**config.mk**
```make
export PLATFORM = asap7
export DESIGN_NAME = line_sensor_adc_reader
export DESIGN_NICKNAME = d
export VERILOG_FILES = /design/src/rtl/line_sensor_adc_reader.sv
export SDC_FILE = /design/constraint.sdc
export NUM_CORES = 1
export LEC_CHECK = 0
export ABC_CLOCK_PERIOD_IN_PS = 440
export BUFFER_PORTS_ARGS = -buffer_cell BUFx3_ASAP7_75t_R
export CAP_MARGIN = 30
export CORE_UTILIZATION = 30
export CORNER = TC
export CTS_CLUSTER_DIAMETER = 15
export DETAILED_ROUTE_END_ITERATION = 6
export GPL_ROUTABILITY_DRIVEN = 0
export SLEW_MARGIN = 20
export SYNTH_ARGS = -nofsm -noshare
export SYNTH_HDL_FRONTEND = slang
export SYNTH_SLANG_ARGS = --single-unit
```
**constraint.sdc**
```tcl
# times in ps, capacitances in fF
create_clock -name clk -period 440 [get_ports clk]
set_clock_uncertainty 20 [all_clocks]
set_input_delay 88 -clock clk [delete_from_list [all_inputs] [get_ports clk]]
set_output_delay 88 -clock clk [all_outputs]
set_load 0.5 [all_outputs]
```
**src/rtl/line_sensor_adc_reader.sv**
```systemverilog
`timescale 1ns/1ps
`default_nettype none
// ============================================================================
// Module   : line_sensor_adc_reader
// Brief    : Round-robin SPI reader for an ADC128S022-style ADC sampling the
//            left/center/right IR line sensors, with thresholded line bits.
// Revision : 1.0
// ============================================================================
module line_sensor_adc_reader #(
    parameter int unsigned CLK_DIV     = 16,
    parameter logic [2:0]  LEFT_CH     = 3'd0,
    parameter logic [2:0]  CENTER_CH   = 3'd1,
    parameter logic [2:0]  RIGHT_CH    = 3'd2,
    parameter logic [11:0] LINE_THRESH = 12'd500
) (
    input  logic        clk,
    input  logic        rst,
    input  logic        en,
    input  logic        adc_dout,
    output logic        adc_cs_n,
    output logic        adc_sclk,
    output logic        adc_din,
    output logic [11:0] left_sensor,
    output logic [11:0] center_sensor,
    output logic [11:0] right_sensor,
    output logic [2:0]  line_bits,
    output logic        sample_valid
);
    localparam int unsigned DIV_W = $clog2(CLK_DIV);
    localparam logic [1:0]  IDX_L = 2'd0;
    localparam logic [1:0]  IDX_C = 2'd1;
    localparam logic [1:0]  IDX_R = 2'd2;

    typedef enum logic [1:0] {
        IDLE     = 2'd0,
        CS_SETUP = 2'd1,
        SHIFT    = 2'd2,
        CS_HOLD  = 2'd3
    } state_t;

    state_t           state_q;
    logic [DIV_W-1:0] div_cnt_q;
    logic [3:0]       bit_cnt_q;
    logic             half_q;
    logic [11:0]      shift_q;
    logic [1:0]       addr_idx_q;
    logic [1:0]       res_idx_q;
    logic             primed_q;
    logic             cs_n_q;
    logic             sclk_q;
    logic             din_q;
    logic [11:0]      left_q;
    logic [11:0]      center_q;
    logic [11:0]      right_q;
    logic [2:0]       line_q;
    logic             valid_q;

    logic [1:0]       addr_idx_d;
    logic [2:0]       cur_addr;
    logic [15:0]      frame_din;
    logic             div_last;

    always_comb begin
        case (addr_idx_q)
            IDX_C:   cur_addr = CENTER_CH;
            IDX_R:   cur_addr = RIGHT_CH;
            default: cur_addr = LEFT_CH;
        endcase
        addr_idx_d = (addr_idx_q == IDX_R) ? IDX_L : addr_idx_q + 2'd1;
        frame_din  = {2'b00, cur_addr, 11'b0};
    end

    assign div_last = (div_cnt_q == DIV_W'(CLK_DIV - 1));

    always_ff @(posedge clk) begin
        if (rst) begin
            state_q    <= IDLE;
            div_cnt_q  <= '0;
            bit_cnt_q  <= 4'd0;
            half_q     <= 1'b0;
            shift_q    <= 12'd0;
            addr_idx_q <= IDX_L;
            res_idx_q  <= IDX_L;
            primed_q   <= 1'b0;
            cs_n_q     <= 1'b1;
            sclk_q     <= 1'b1;
            din_q      <= 1'b0;
            left_q     <= 12'd0;
            center_q   <= 12'd0;
            right_q    <= 12'd0;
            line_q     <= 3'b000;
            valid_q    <= 1'b0;
        end else begin
            valid_q <= 1'b0;
            case (state_q)
                IDLE: begin
                    div_cnt_q <= '0;
                    if (en) begin
                        state_q <= CS_SETUP;
                        cs_n_q  <= 1'b0;
                    end else begin
                        primed_q   <= 1'b0;
                        addr_idx_q <= IDX_L;
                    end
                end
                CS_SETUP: begin
                    if (div_last) begin
                        div_cnt_q <= '0;
                        state_q   <= SHIFT;
                        sclk_q    <= 1'b0;
                        din_q     <= frame_din[15];
                        bit_cnt_q <= 4'd0;
                        half_q    <= 1'b0;
                    end else begin
                        div_cnt_q <= div_cnt_q + 1'b1;
                    end
                end
                SHIFT: begin
                    if (!div_last) begin
                        div_cnt_q <= div_cnt_q + 1'b1;
                    end else begin
                        div_cnt_q <= '0;
                        if (!half_q) begin
                            // ADC data is sampled on the edge that raises SCLK
                            sclk_q  <= 1'b1;
                            half_q  <= 1'b1;
                            shift_q <= {shift_q[10:0], adc_dout};
                        end else if (bit_cnt_q == 4'd15) begin
                            state_q    <= CS_HOLD;
                            cs_n_q     <= 1'b1;
                            sclk_q     <= 1'b1;
                            din_q      <= 1'b0;
                            primed_q   <= 1'b1;
                            res_idx_q  <= addr_idx_q;
                            addr_idx_q <= addr_idx_d;
                            // Result belongs to the address sent in the previous frame
                            if (primed_q) begin
                                case (res_idx_q)
                                    IDX_L: begin
                                        left_q    <= shift_q;
                                        line_q[2] <= (shift_q > LINE_THRESH);
                                    end
                                    IDX_C: begin
                                        center_q  <= shift_q;
                                        line_q[1] <= (shift_q > LINE_THRESH);
                                    end
                                    default: begin
                                        right_q   <= shift_q;
                                        line_q[0] <= (shift_q > LINE_THRESH);
                                        valid_q   <= 1'b1;
                                    end
                                endcase
                            end
                        end else begin
                            bit_cnt_q <= bit_cnt_q + 4'd1;
                            half_q    <= 1'b0;
                            sclk_q    <= 1'b0;
                            din_q     <= frame_din[4'd14 - bit_cnt_q];
                        end
                    end
                end
                default: begin
                    if (div_last) begin
                        div_cnt_q <= '0;
                        state_q   <= IDLE;
                    end else begin
                        div_cnt_q <= div_cnt_q + 1'b1;
                    end
                end
            endcase
        end
    end

    assign adc_cs_n      = cs_n_q;
    assign adc_sclk      = sclk_q;
    assign adc_din       = din_q;
    assign left_sensor   = left_q;
    assign center_sensor = center_q;
    assign right_sensor  = right_q;
    assign line_bits     = line_q;
    assign sample_valid  = valid_q;

endmodule
`default_nettype wire

```
Word level (Yosys, flattened, before mapping) --
Index checks and enable logic that the tools add are counted.
Word-level totals: bits in registers 71, bits of input ports 4, logic and storage cells 101
Cells by class: $add $sub $neg 4, $lt $le $gt $ge 2, equality and inequality tests 14, multiplexer cells 38, bitwise operators 6, reductions and logical operators 19
Operators by type and width (count):
- AND reduction 6 bit | 4
- 2-to-1 mux 2 bit | 11
- 2-to-1 mux 4 bit | 4
- AND reduction 5 bit | 3
- 2-to-1 mux 1 bit | 14
- inequality test 2 bit, second input constant | 7
- > comparator 12 x 9 -> 1 bit, second input constant | 1
- adder 4 x 1 -> 4 bit, second input constant | 2
- == test 4 bit, second input constant | 2
- case mux 1 bit (2 select lines) | 4
- case mux 2 bit (2 select lines) | 2
- case mux 4 bit (2 select lines) | 1
- AND reduction 4 bit | 2
- == test 2 x 1 -> 1 bit, second input constant | 3
- inverter 1 bit | 6
- case mux 2 bit (3 select lines) | 1
- AND reduction 3 bit | 2
- nonzero test 2 bit | 3
- OR reduction 6 bit | 1
- less-than comparator 4 x 5 -> 1 bit, second input constant | 1
- binary-select mux 1 bit (select 4 bit) | 1
- == test 2 bit, second input constant | 2
- zero test 2 bit | 2
- subtractor 4 bit, first input constant | 1
- 3 further kinds | 3

Logic depth before layout (Yosys ltp) --
Gate-level depths: netlist (run 1).
word-level depth 8, mapped depth 7, mapped depth without buffers 4

Least setup slack after synthesis (run 1) --
No wires, ideal clock.
path type flip-flop to flip-flop, from reg div_cnt_q[0], to reg shift_q[8], data arrival time 260.4 ps, data required time 399.9 ps, path slack 139.5 ps, stages on the path, launching flop included 8, cell sequence DFFHQNx1 -> OR4x1 -> BUFx3 -> OR4x1 -> BUFx3 -> BUFx3 -> NAND2x1 -> OA211x2
On the way: cells in the longest elaborated chain, start to end 2
Ends and longest elaborated chain:
- start, declared | RTL line 42 | logic [DIV_W-1:0] div_cnt_q;
- start signal, assigned | RTL line 115 | div_cnt_q <= div_cnt_q + 1'b1;
- start signal, assigned | RTL line 120 | div_cnt_q <= div_cnt_q + 1'b1;
- start signal, assigned | RTL line 167 | div_cnt_q <= div_cnt_q + 1'b1;
- == test 4 bit | RTL line 73 | assign div_last = (div_cnt_q == DIV_W'(CLK_DIV - 1));
- AND reduction 3 bit (no source line)
- end signal, assigned | RTL line 127 | shift_q <= {shift_q[10:0], adc_dout};
- end, declared | RTL line 45 | logic [11:0] shift_q;
No other way between the ends. A chain may end at the register's enable or synchronous reset.

Worst setup path after layout (run 1) --
from reg div_cnt_q[0], to reg shift_q[9]
The elaborated chain is that of the path after synthesis.

==> impl_summary.md, run 1 <==
Finish
The fraction of final layout cells sized beyond drive strength 1 is 0.3223. The area added between synthesis and finish is 13.91%. The storage element area is 20.70 µm². The area of the multi-input gates is 20.31 µm².

The layout filler cell count is 733. The post-route cell area is 52.66 µm². For this run, the post-layout net count is 393.

The count of inserted antenna diode cells is 0.

Critical path
Along the worst path, the maximum fanout reaches 24. Walking the worst path, the cells encountered are OR4x1 > OR4x1 > NAND2x1 > OA211x2. The slack of the worst reg-to-reg path is just under 90 ps.

The endpoint type of the worst setup path is a register. The combined buffer and inverter count along the critical path is 0. The reg-to-reg critical path endpoint is shift_q[9].

The slowest stage of the critical path is the OR4x1 cell. The reg-to-reg critical path startpoint is div_cnt_q[0]. On the worst path, the slowest cell contributes a delay of 111 ps. The cell that appears most often on the critical path is OR4x1. The critical path launch point type is a register.

The worst reg-to-reg path cell count is 4. Grouping stages by cell kind, the critical path spends the most delay in simple AND/OR/NAND/NOR gates. The category of the critical setup timing path is register to register.

The arrival time of the worst setup path is around 380 ps. The data required time of the worst path is 471 ps.

STA
In this run the tightest slew margin relative to its limit is 0.3879. Based on the critical path, the design can be clocked at up to 2.839 GHz. The max-slew violation count is 0. In the final timing run, aggregate negative setup slack is 0 ps. Setup repair after global routing left no endpoint under its margin. The measured slew at the worst slew-check pin is 195.9 ps. The shortest period the worst path allows is 352.2 ps. In the finished design, the share of the clock period the worst path needs comes to 0.8005. Setup violations remaining at the end of the flow were counted as 0. The number of endpoints with negative hold slack in the final report is 0.

Run
The max-capacitance violation count is 0.

CTS
After clock tree synthesis, the clock-pin slew on the worst setup and hold paths is approximately 26 ps. The number of buffers inserted during clock tree synthesis is 9. The longest clock path from root to sink contains 2 buffers. In this run the post-CTS setup repair buffer count came out at 0. The post-cts gate resize count is 0. The buffer cell driving the clock tree root is BUFx4. The clock tree from TritonCTS is done. The latest clock arrival within the worst-skew pair is 64 ps. The number of sinks driven by the clock tree is 71. The number of hold buffers added after CTS was 0. CTS built an H-tree with a depth of 3.

Hold path
The critical hold path startpoint is adc_dout. The worst hold path passes through 2 cells. The worst-case hold path end point is shift_q[0]. The path class of the tightest hold or removal check is input port to register.

Detailed routing
After detailed routing, the number of remaining DRC violations is 0. Once detail routing completed, the nets flagged for antenna violations numbered 0. In this run, the number of DRC markers left after iteration 0 of detailed routing was 65. Dividing the detail-routed via count by the number of cells gives 6.298. The via count is 3048.

The pre-antenna-repair detailed-routing pass consisted of 4 iterations. The routed wirelength normalized by instance count is 1.760 µm. For this block, the routed nets add up to 852 µm of wire.

Outcome
The flow ran to the end, and the final reports show no timing, DRC or antenna violations.

Synthesis
The combinational family with the most area after synthesis is compound AO/OA/AOI/OAI gates. In this run the cell area of the synthesized design comes to between 40 and 50 µm². The xor/xnor share of the synthesized area is 0.006938. Ranked by total cell area, the synthesized netlist is headed by DFFHQNx1 (45%), OA211x2 (11%), NAND2x1 (6.4%), INVx1 (6.1%), AOI211x1 (4.9%). The simple-gate share of the synthesized area is 0.1911. The post-synth net total is 359. For this run, the number of Yosys warnings is 1.

The area fraction in compound gates after synthesis was 0.2412. The count of mapped cells out of synthesis is 355. The part of the Yosys area used for sequential elements is 0.4478. The average cell area after synthesis is ~0.13 µm². The synthesized netlist contains 28 unique library cells.

Of the total synthesized cell area, the portion taken by full adders, half adders and majority gates is 0. Of the post-synthesis cell area, the dominant cell type holds 0.4478. The count of state elements after synthesis is a little over 70. The synthesized design spends more area on one cell type than any other, namely DFFHQNx1.

Pwr
Power spread over the standard cell area amounts to 6269 mW/mm². For this design the static power due to leakage is ~52 nW. IR analysis of the VDD net gives a maximum drop of 0.001399 V.

Floorplan
The die boundary width is 14.41 µm. The number of placement rows is 45. Measured along the y axis, the die boundary spans 14.41 µm. For this configuration, the core starts out at a cell density of 0.3077. The core region is about 150 µm². The total I/O pin count is 47. The die footprint is 207.8 µm².

Global route
The total overflow left after global routing is 0. The pin count of the biggest net entering global routing is 40. The global-route wire length before repair is 1390 µm. In the global route stage, overall resource usage came out at 0.05173. The via count of the first global-routing pass is 2858.

Placed design
Input and output buffers added on the ports amount to 46. The post-detailed-placement half-perimeter wirelength is around 600 µm. Once placement finished, the instance area stood at 50.84 µm².
==> cell usage after synthesis <==
library cell / count
DFFHQNx1: 71
INVx1: 64
OA211x2: 45
NAND2x1: 34
AND3x1: 22
AO21x1: 22
BUFx2: 18
AOI211x1: 13
AND2x2: 7
NOR2x1: 7
OR3x1: 6
OR4x1: 6
OAI21x1: 5
AOI21x1: 4
BUFx3: 4
OR2x2: 4
OR5x1: 4
AO32x1: 3
BUFx6f: 3
OA21x2: 3
AND4x1: 2
AND5x1: 2
BUFx12f: 1
INVx2: 1
NAND3x1: 1
NOR3x1: 1
XNOR2x2: 1
XOR2x2: 1
==> layout make-up <==
class,instances,area share
sequential,71,0.3931
clock inverter,7,0.01716
timing repair buffer,49,0.08250
tap,90,0.04983
inverter,65,0.05426
multi-input combinational,193,0.3857
clock buffer,9,0.01744
==> per-stage QoR <==
| step | worst slack (ps) | std cells | utilization | hold slack, ps | power (mW) |
|---|---|---|---|---|---|
| 3_3_place_gp | 95.45 | 468 | 0.3384 | 38.84 | 0.2132 |
| 2_1_floorplan | 139.5 | 355 | - | 36.50 | 0.2117 |
| 3_5_place_dp | 92.84 | 468 | 0.3384 | 38.12 | 0.2132 |
| 5_1_grt | 77.69 | 484 | 0.3505 | 28.28 | 0.3396 |
| 6_report | 87.77 | 484 | 0.3505 | 32.81 | 0.3302 |
| 4_1_cts | 92.75 | 484 | 0.3505 | 31.78 | 0.3322 |
==> worst reg2reg max path: stages (launching register included) <==
cell	delay, ps
DFFHQNx1	70
OR4x1	66
OR4x1	112
NAND2x1	39
OA211x2	32
==> routing by layer <==
layer | GRT usage | vias to the layer above | routed length [µm]
M1 | - | 1268 | -
M7 | 0 | - | 0
M3 | 0.09368 | 124 | 389
M4 | 0.01383 | 34 | 46
M6 | 0 | 0 | 0
M2 | 0.1254 | 1622 | 391
M5 | 0.02053 | 0 | 23
==> cell usage in the layout (no fill, tap or decap), types with 4 or more instances in the layout <==
master	netlist	final
OR4x1	6	6
AOI211x1	13	13
AO21x1	22	22
DFFHQNx1	71	71
OAI21x1	5	5
OR3x1	6	6
AND3x1	22	22
INVx1	64	64
OA211x2	45	45
BUFx3	4	48
AND2x2	7	7
NOR2x1	7	7
AOI21x1	4	4
OR2x2	4	4
NAND2x1	34	34
OR5x1	4	4
BUFx4	0	9
==> power by group <==
part | switching, mW | leakage (nW) | total, mW | internal (mW)
logic | 0.00674 | 34.4 | 0.0119 | 0.00513
clock network | 0.0789 | 1.92 | 0.125 | 0.0464
registers | 0.00189 | 15.5 | 0.193 | 0.191
==> registers in the layout, summed over array words and instances (netlist names) <==
register	flops
adc_cs_n	1
adc_din	1
adc_sclk	1
addr_idx_q	2
bit_cnt_q	4
center_sensor	12
div_cnt_q	4
half_q	1
left_sensor	12
line_bits	3
primed_q	1
res_idx_q	2
right_sensor	12
sample_valid	1
shift_q	12
state_q	2
==> kinds of logic after synthesis <==
| logic type | Yosys count |
|---|---|
| simple gates | 96 |
| compound gates | 95 |
| buf+inv | 91 |
| flops | 71 |
| xor+xnor | 2 |
==> worst max path at each step <==
| stage | start | end | slack [ps] | depth (start not counted) |
|---|---|---|---|---|
| global placement | div_cnt_q[0] | shift_q[7] | 95 | 4 |
| CTS | div_cnt_q[0] | shift_q[3] | 93 | 4 |
| floorplan | div_cnt_q[0] | shift_q[8] | 140 | 7 |
| finish | div_cnt_q[0] | shift_q[9] | 88 | 4 |
| detailed placement | div_cnt_q[0] | shift_q[3] | 93 | 4 |
| global route | bit_cnt_q[0] | line_bits[1] | 78 | 4 |
Power figures use the tool's default switching activity.
==> inputs of run 2 (changes only) <==
- ABC_CLOCK_PERIOD_IN_PS: 440 -> 330
- clock period: 440 -> 330 ps (I/O delays scaled with it)
==> run 2 against run 1 <==
Via count rose by 2.5%; register-to-register slack lost 61 ps; worst hold slack worse by 19 ps; sequential share of layout area is 0.89 points lower; largest cell class unchanged; largest power group unchanged; highest routed layer unchanged.
==> impl_summary.md, run 2 (synthesized netlist as in run 1, its figures left out) <==
Global route
The first global-routing pass estimated 1388 µm of wire. The fraction of M2 tracks used by global routing is 0.1258. The via count of the first global-routing pass was about 2800.

The M4 global-route usage is 0.01781. The total overflow left after global routing is 0. For this run, global-route usage on M3 was measured as 0.09091. The peak-usage layer in the global routing report is M2. The overall global routing resource usage is 0.05208. The pin count of the biggest net entering global routing is 40.

Detailed routing
After detailed routing, the number of remaining DRC violations is 0. The via count normalized by instance count is 6.296. The detail route stage leaves a number of antenna-violating nets equal to 0. The via count is ~3100.

Dividing the detail-routed wire length by the instance count gives 1.748 µm. The total iterations of the first detailed-routing run is 4. After the first detailed-routing iteration, the DRC count stood at 86. The final wirelength is 867 µm.

Finish
At the end of the flow, the number of nets in the layout was 405. Once layout is done, the placed cells without fillers occupy around 54 µm². The top cell types in the final layout, fill and taps aside, are DFFHQNx1 (71), INVx1 (64), BUFx3 (60).

The library cell used most frequently in the layout, excluding fill and tap cells, is DFFHQNx1. The area growth from synthesis to layout is 16.56%. In the final layout, the share of cells above drive strength 1 is 0.3424. For this run, the share of the core covered by cells in the final layout is 0.3587. The repair_antennas step left the layout with diodes totalling 0. The layout filler cell count is a little over 700.

Floorplan
For this configuration, the core starts out at a cell density of 0.3077. Measured along the y axis, the die boundary spans between 10 and 15 µm. The placeable core region is 150.2 µm².

The die boundary width is 14.41 µm. The total I/O pin count is 47. The die footprint is 207.8 µm². The floorplan has between 40 and 50 rows.

Run
The max-capacitance violation count is 0.

STA
The number of endpoints with negative hold slack in the final report is 0. Setup repair after global routing left no endpoint under its margin. The measured slew at the worst slew-check pin is roughly 110 ps. Timing would allow up to about 3.3 GHz. Setup violations remaining at the end of the flow were counted as 0.

The shortest period the worst path allows is 303.7 ps. Summed over all failing endpoints, the final setup total negative slack is 0 ps. The normalized max-slew margin is 0.6598. The max-slew violation count is 0. The fraction of the cycle the final worst path needs is 0.9203.

CTS
The tree built by TritonCTS fans out to 71 sinks. The buffer cell driving the clock tree root is BUFx4. The number of clock buffers added by TritonCTS is 9.

The count of hold buffers inserted by post-cts repair is 0. Once the clock tree was built, the setup fixing pass inserted 0 buffers. Clock latency on the worst-skew pair, taken at its later pin, is 63 ps. The maximum buffer depth of the clock tree is 2.

The post-cts gate resize count is 0. After clock tree synthesis, the clock-pin slew on the worst setup and hold paths is 23 ps. The maximum level of the CTS H-tree is 3. TritonCTS built the clock tree.

Pwr
Power spread over the standard cell area amounts to 8756 mW/mm². The peak supply drop is 0.002145 V. In this run the static leakage power is 54.87 nW.

Placed design
The instance area at placement is 51.89 µm². Detailed placement finished with a half-perimeter wire length of 621.8 µm. The count of input and output buffers is 46.

Critical path
The critical path in this run is classified as register to register. The worst setup path is captured at a register. The maximum fanout encountered on the critical timing path is 27. The arrival time of the worst setup path is between 300 and 400 ps. The critical path launch point type is a register. The data required time of the worst path is between 300 and 400 ps.

Hold path
The class of the tightest hold or removal check is input port to register.

Outcome
The run finished with clean final reports.
==> run 2: final timing paths <==
| check | endpoint | slack (ps) | cells after the start | from |
|---|---|---|---|---|
| setup reg to reg | right_sensor[8] | 26 | 5 | div_cnt_q[1] |
| hold reg to reg | center_sensor[8] | 39 | 1 | center_sensor[8] |
| setup / recovery | right_sensor[8] | 26 | 5 | div_cnt_q[1] |
| hold / removal | shift_q[0] | 14 | 2 | adc_dout |
==> run 2: stage by stage <==
step	hold slack (ps)	instances	setup slack [ps]	total power, mW
final	13.88	496	26.29	0.4718
after global routing	8.884	496	19.38	0.4854
after CTS	11.71	496	28.87	0.4757
after detailed placement	39.31	480	27.07	0.2851
after global placement	38.66	480	31.21	0.2849
after floorplan	36.50	355	29.51	0.2823
==> run 2: layer usage <==
layer / vias up / routed length (µm)
M2: 1674 / 390
M1: 1292 / -
M7: - / 0
M3: 121 / 397
M6: 0 / 0
M4: 36 / 52
M5: 0 / 28
==> run 2: where the power goes <==
part / switching (mW) / internal [mW] / total, mW / leakage [nW]
registers: 0.00217 / 0.255 / 0.257 / 15.5
logic: 0.00959 / 0.00745 / 0.0171 / 36.8
clock network: 0.0933 / 0.104 / 0.198 / 2.58
total: 0.105 / 0.367 / 0.472 / 54.9
==> run 2: cell type report <==
type | instances | area [µm²] | area share
Tap cell | 90 | 2.624 | 0.04870
Clock inverter | 3 | 0.2479 | 0.004600
Multi-Input combinational cell | 193 | 20.31 | 0.3769
Timing Repair Buffer | 61 | 5.395 | 0.1001
Sequential cell | 71 | 20.70 | 0.3842
Clock buffer | 13 | 1.750 | 0.03247
Inverter | 65 | 2.858 | 0.05303
==> run 2: critical path: stages, from the launching register on <==
cell,delay (ps)
DFFHQNx1,67
OR4x1,66
OR5x1,56
BUFx6f,32
NAND2x1,16
OA211x2,27
==> inputs of run 3 (changes only) <==
- ABC_CLOCK_PERIOD_IN_PS: 330 -> 365
- SKIP_CTS_REPAIR_TIMING: unset -> 1
- clock period: 330 -> 365 ps (I/O delays scaled with it)
==> run 3 against run 2 <==
Worst hold slack improved by 5.6 ps; non-clock buffer count decreased by 6; critical path type unchanged; maximum frequency decreased by 9.4%.
==> impl_summary.md, run 3 (synthesized netlist as in run 1, its figures left out) <==
Finish
The library cells used most frequently in the layout, excluding fill and tap cells, are DFFHQNx1 (71), INVx1 (64), BUFx3 (55). In the final layout, the share of cells above drive strength 1 is 0.3325. After the last flow step, the layout net total stands at ~400. The area added between synthesis and finish is 14.22%. The library cell used most frequently in the layout, excluding fill and tap cells, is DFFHQNx1. The count of inserted antenna diode cells is 0.

CTS
The clock passes through at most 2 buffers. Clock-pin slew was measured on the worst setup and hold paths at 23 ps. The maximum level of the CTS H-tree is 3. TritonCTS built the clock tree. In this run, CTS created clock tree buffers numbering 9. The root buffer cell chosen for the clock tree is BUFx4.

The number of sinks driven by the clock tree is 71. The latest clock arrival within the worst-skew pair is ~63 ps.

Run
Max-cap violations in this run came to 0.

Pwr
The switching portion of total power is 0.2431. Internal power comes to roughly 300 µW. The share of total power dissipated in sequential elements is 0.597. Summed over all cells, the static leakage comes to 52.58 nW. For this design the total switching power over the nets is 94.75 µW. The peak supply drop is 0.001668 V. The power density relative to cell area is 7379 mW/mm². The share of total power dissipated in the clock network is 0.365.

The portion of total power attributed to combinational logic is 0.038.

Critical path
The slowest stage of the critical path is the AND5x1 cell. The combined buffer and inverter count along the critical path is 0. In this design, the largest share of critical-path delay is due to simple AND/OR/NAND/NOR gates.

On the worst path, the slowest cell contributes a delay of just over 80 ps. STA classifies the critical path endpoint as a register. The arrival time of the worst setup path is 373 ps. Walking the worst path, the cells encountered are NOR2x1 > AND5x1 > NAND2x1 > OA211x2. The maximum fanout encountered on the critical timing path is 13. The critical path launch point type is a register. By startpoint and endpoint, the worst setup path is classified as register to register. For the worst setup path, the data required time is 402 ps.

Floorplan
The floorplan step defined a die boundary enclosing between 200 and 250 µm². The floorplan die height is between 10 and 15 µm. During I/O placement, the number of pins put on the boundary was 47.

The placeable core region is about 150 µm². The die boundary width is 14.41 µm. The effective utilization at floorplan is 0.3077. The number of placement rows is 45.

Detailed routing
Dividing the detail-routed wire length by the instance count gives 1.771 µm. In the final routing, the length of wire on M2 measures 386 µm. The uppermost layer routed is M5. After detailed routing, the number of remaining DRC violations is 0. Once detail routing completed, the nets flagged for antenna violations numbered 0. The M3 routed wirelength is 401 µm. The routed design uses 55 µm of M4 wire. The initial detailed-routing violation count is 60. The via count is ~3100. The final wirelength is roughly 870 µm.

The total iterations of the first detailed-routing run is 4. Using the TritonRoute via totals, the vias-per-cell ratio works out to between 6 and 7.

STA
Based on the critical path, the design can be clocked at up to ~3 GHz. At the pin with the least slew margin, the transition time is 108.4 ps. The number of endpoints with negative hold slack in the final report came to 0. The max-slew violation count is 0.

The final setup violation count is 0. The shortest period the worst path allows is 335.2 ps. Setup repair after global routing left no endpoint under its margin.

The normalized max-slew margin is 0.6611. Of the available clock period, the critical path in the final layout requires 0.9182. The worst-case hold slack is slightly below 20 ps. After routing, the total negative slack on setup checks comes to 0 ps.

Placed design
Input and output buffers added on the ports amount to 46. The post-detailed-placement half-perimeter wirelength is around 620 µm.

Global route
Across every metal layer, demand over resource in global routing totals 0.05240. The first global-routing pass estimated 1426 µm of wire. Entering global routing, the biggest net connects 40 pins. The via count of the first global-routing pass is 2934. The total global routing overflow is 0.

Hold path
The min-delay analysis places its worst path in the category input port to register.

Outcome
The run finished with clean final reports.
==> run 3: cell type report <==
class | count | area (µm²)
Multi-Input combinational cell | 193 | 20.31
Clock buffer | 11 | 1.108
Inverter | 65 | 2.858
Fill cell | 736 | 97.44
Timing Repair Buffer | 55 | 4.811
Sequential cell | 71 | 20.70
Clock inverter | 5 | 0.3937
Tap cell | 90 | 2.624
==> run 3: power by group through the flow <==
| stage | combinational (mW) | sequential (mW) | clock, mW |
|---|---|---|---|
| global placement | 0.0147 | 0.243 | 0 |
| finish | 0.0146 | 0.233 | 0.142 |
| CTS | 0.0148 | 0.233 | 0.145 |
| detailed placement | 0.0147 | 0.243 | 0 |
| floorplan | 0.0140 | 0.241 | 0 |
| global route | 0.0155 | 0.233 | 0.153 |
==> run 3: through the flow <==
stage	setup slack, ps	area, µm²	utilization	power (mW)	cells
6_report	29.85	52.81	0.3515	0.3897	490
3_3_place_gp	32.67	51.31	0.3415	0.2573	474
3_5_place_dp	29.34	51.31	0.3415	0.2573	474
2_1_floorplan	64.51	46.23	-	0.2552	355
4_1_cts	23.94	52.81	0.3515	0.3925	490
5_1_grt	15.03	52.81	0.3515	0.4012	490
==> run 3: worst reg2reg max path, stage delays in order (launching register included) <==
cell and delay, ps:
DFFHQNx1 82, NOR2x1 29, AND5x1 83, NAND2x1 62
OA211x2 54
==> run 3: final timing paths <==
| path | end | depth (start not counted) | slack (ps) | from |
|---|---|---|---|---|
| worst min register to register | center_sensor[7] | 1 | 39 | center_sensor[7] |
| worst min-delay path | shift_q[0] | 2 | 19 | adc_dout |
| worst max register to register | left_sensor[1] | 4 | 30 | bit_cnt_q[0] |
| worst max-delay path | left_sensor[1] | 4 | 30 | bit_cnt_q[0] |
==> run 3: per-layer routing <==
metal,up-vias,global-route usage
M3,134,0.09645
M7,-,0
M6,0,0
M2,1680,0.1240
M4,37,0.01724
M5,0,0.01875
M1,1280,-
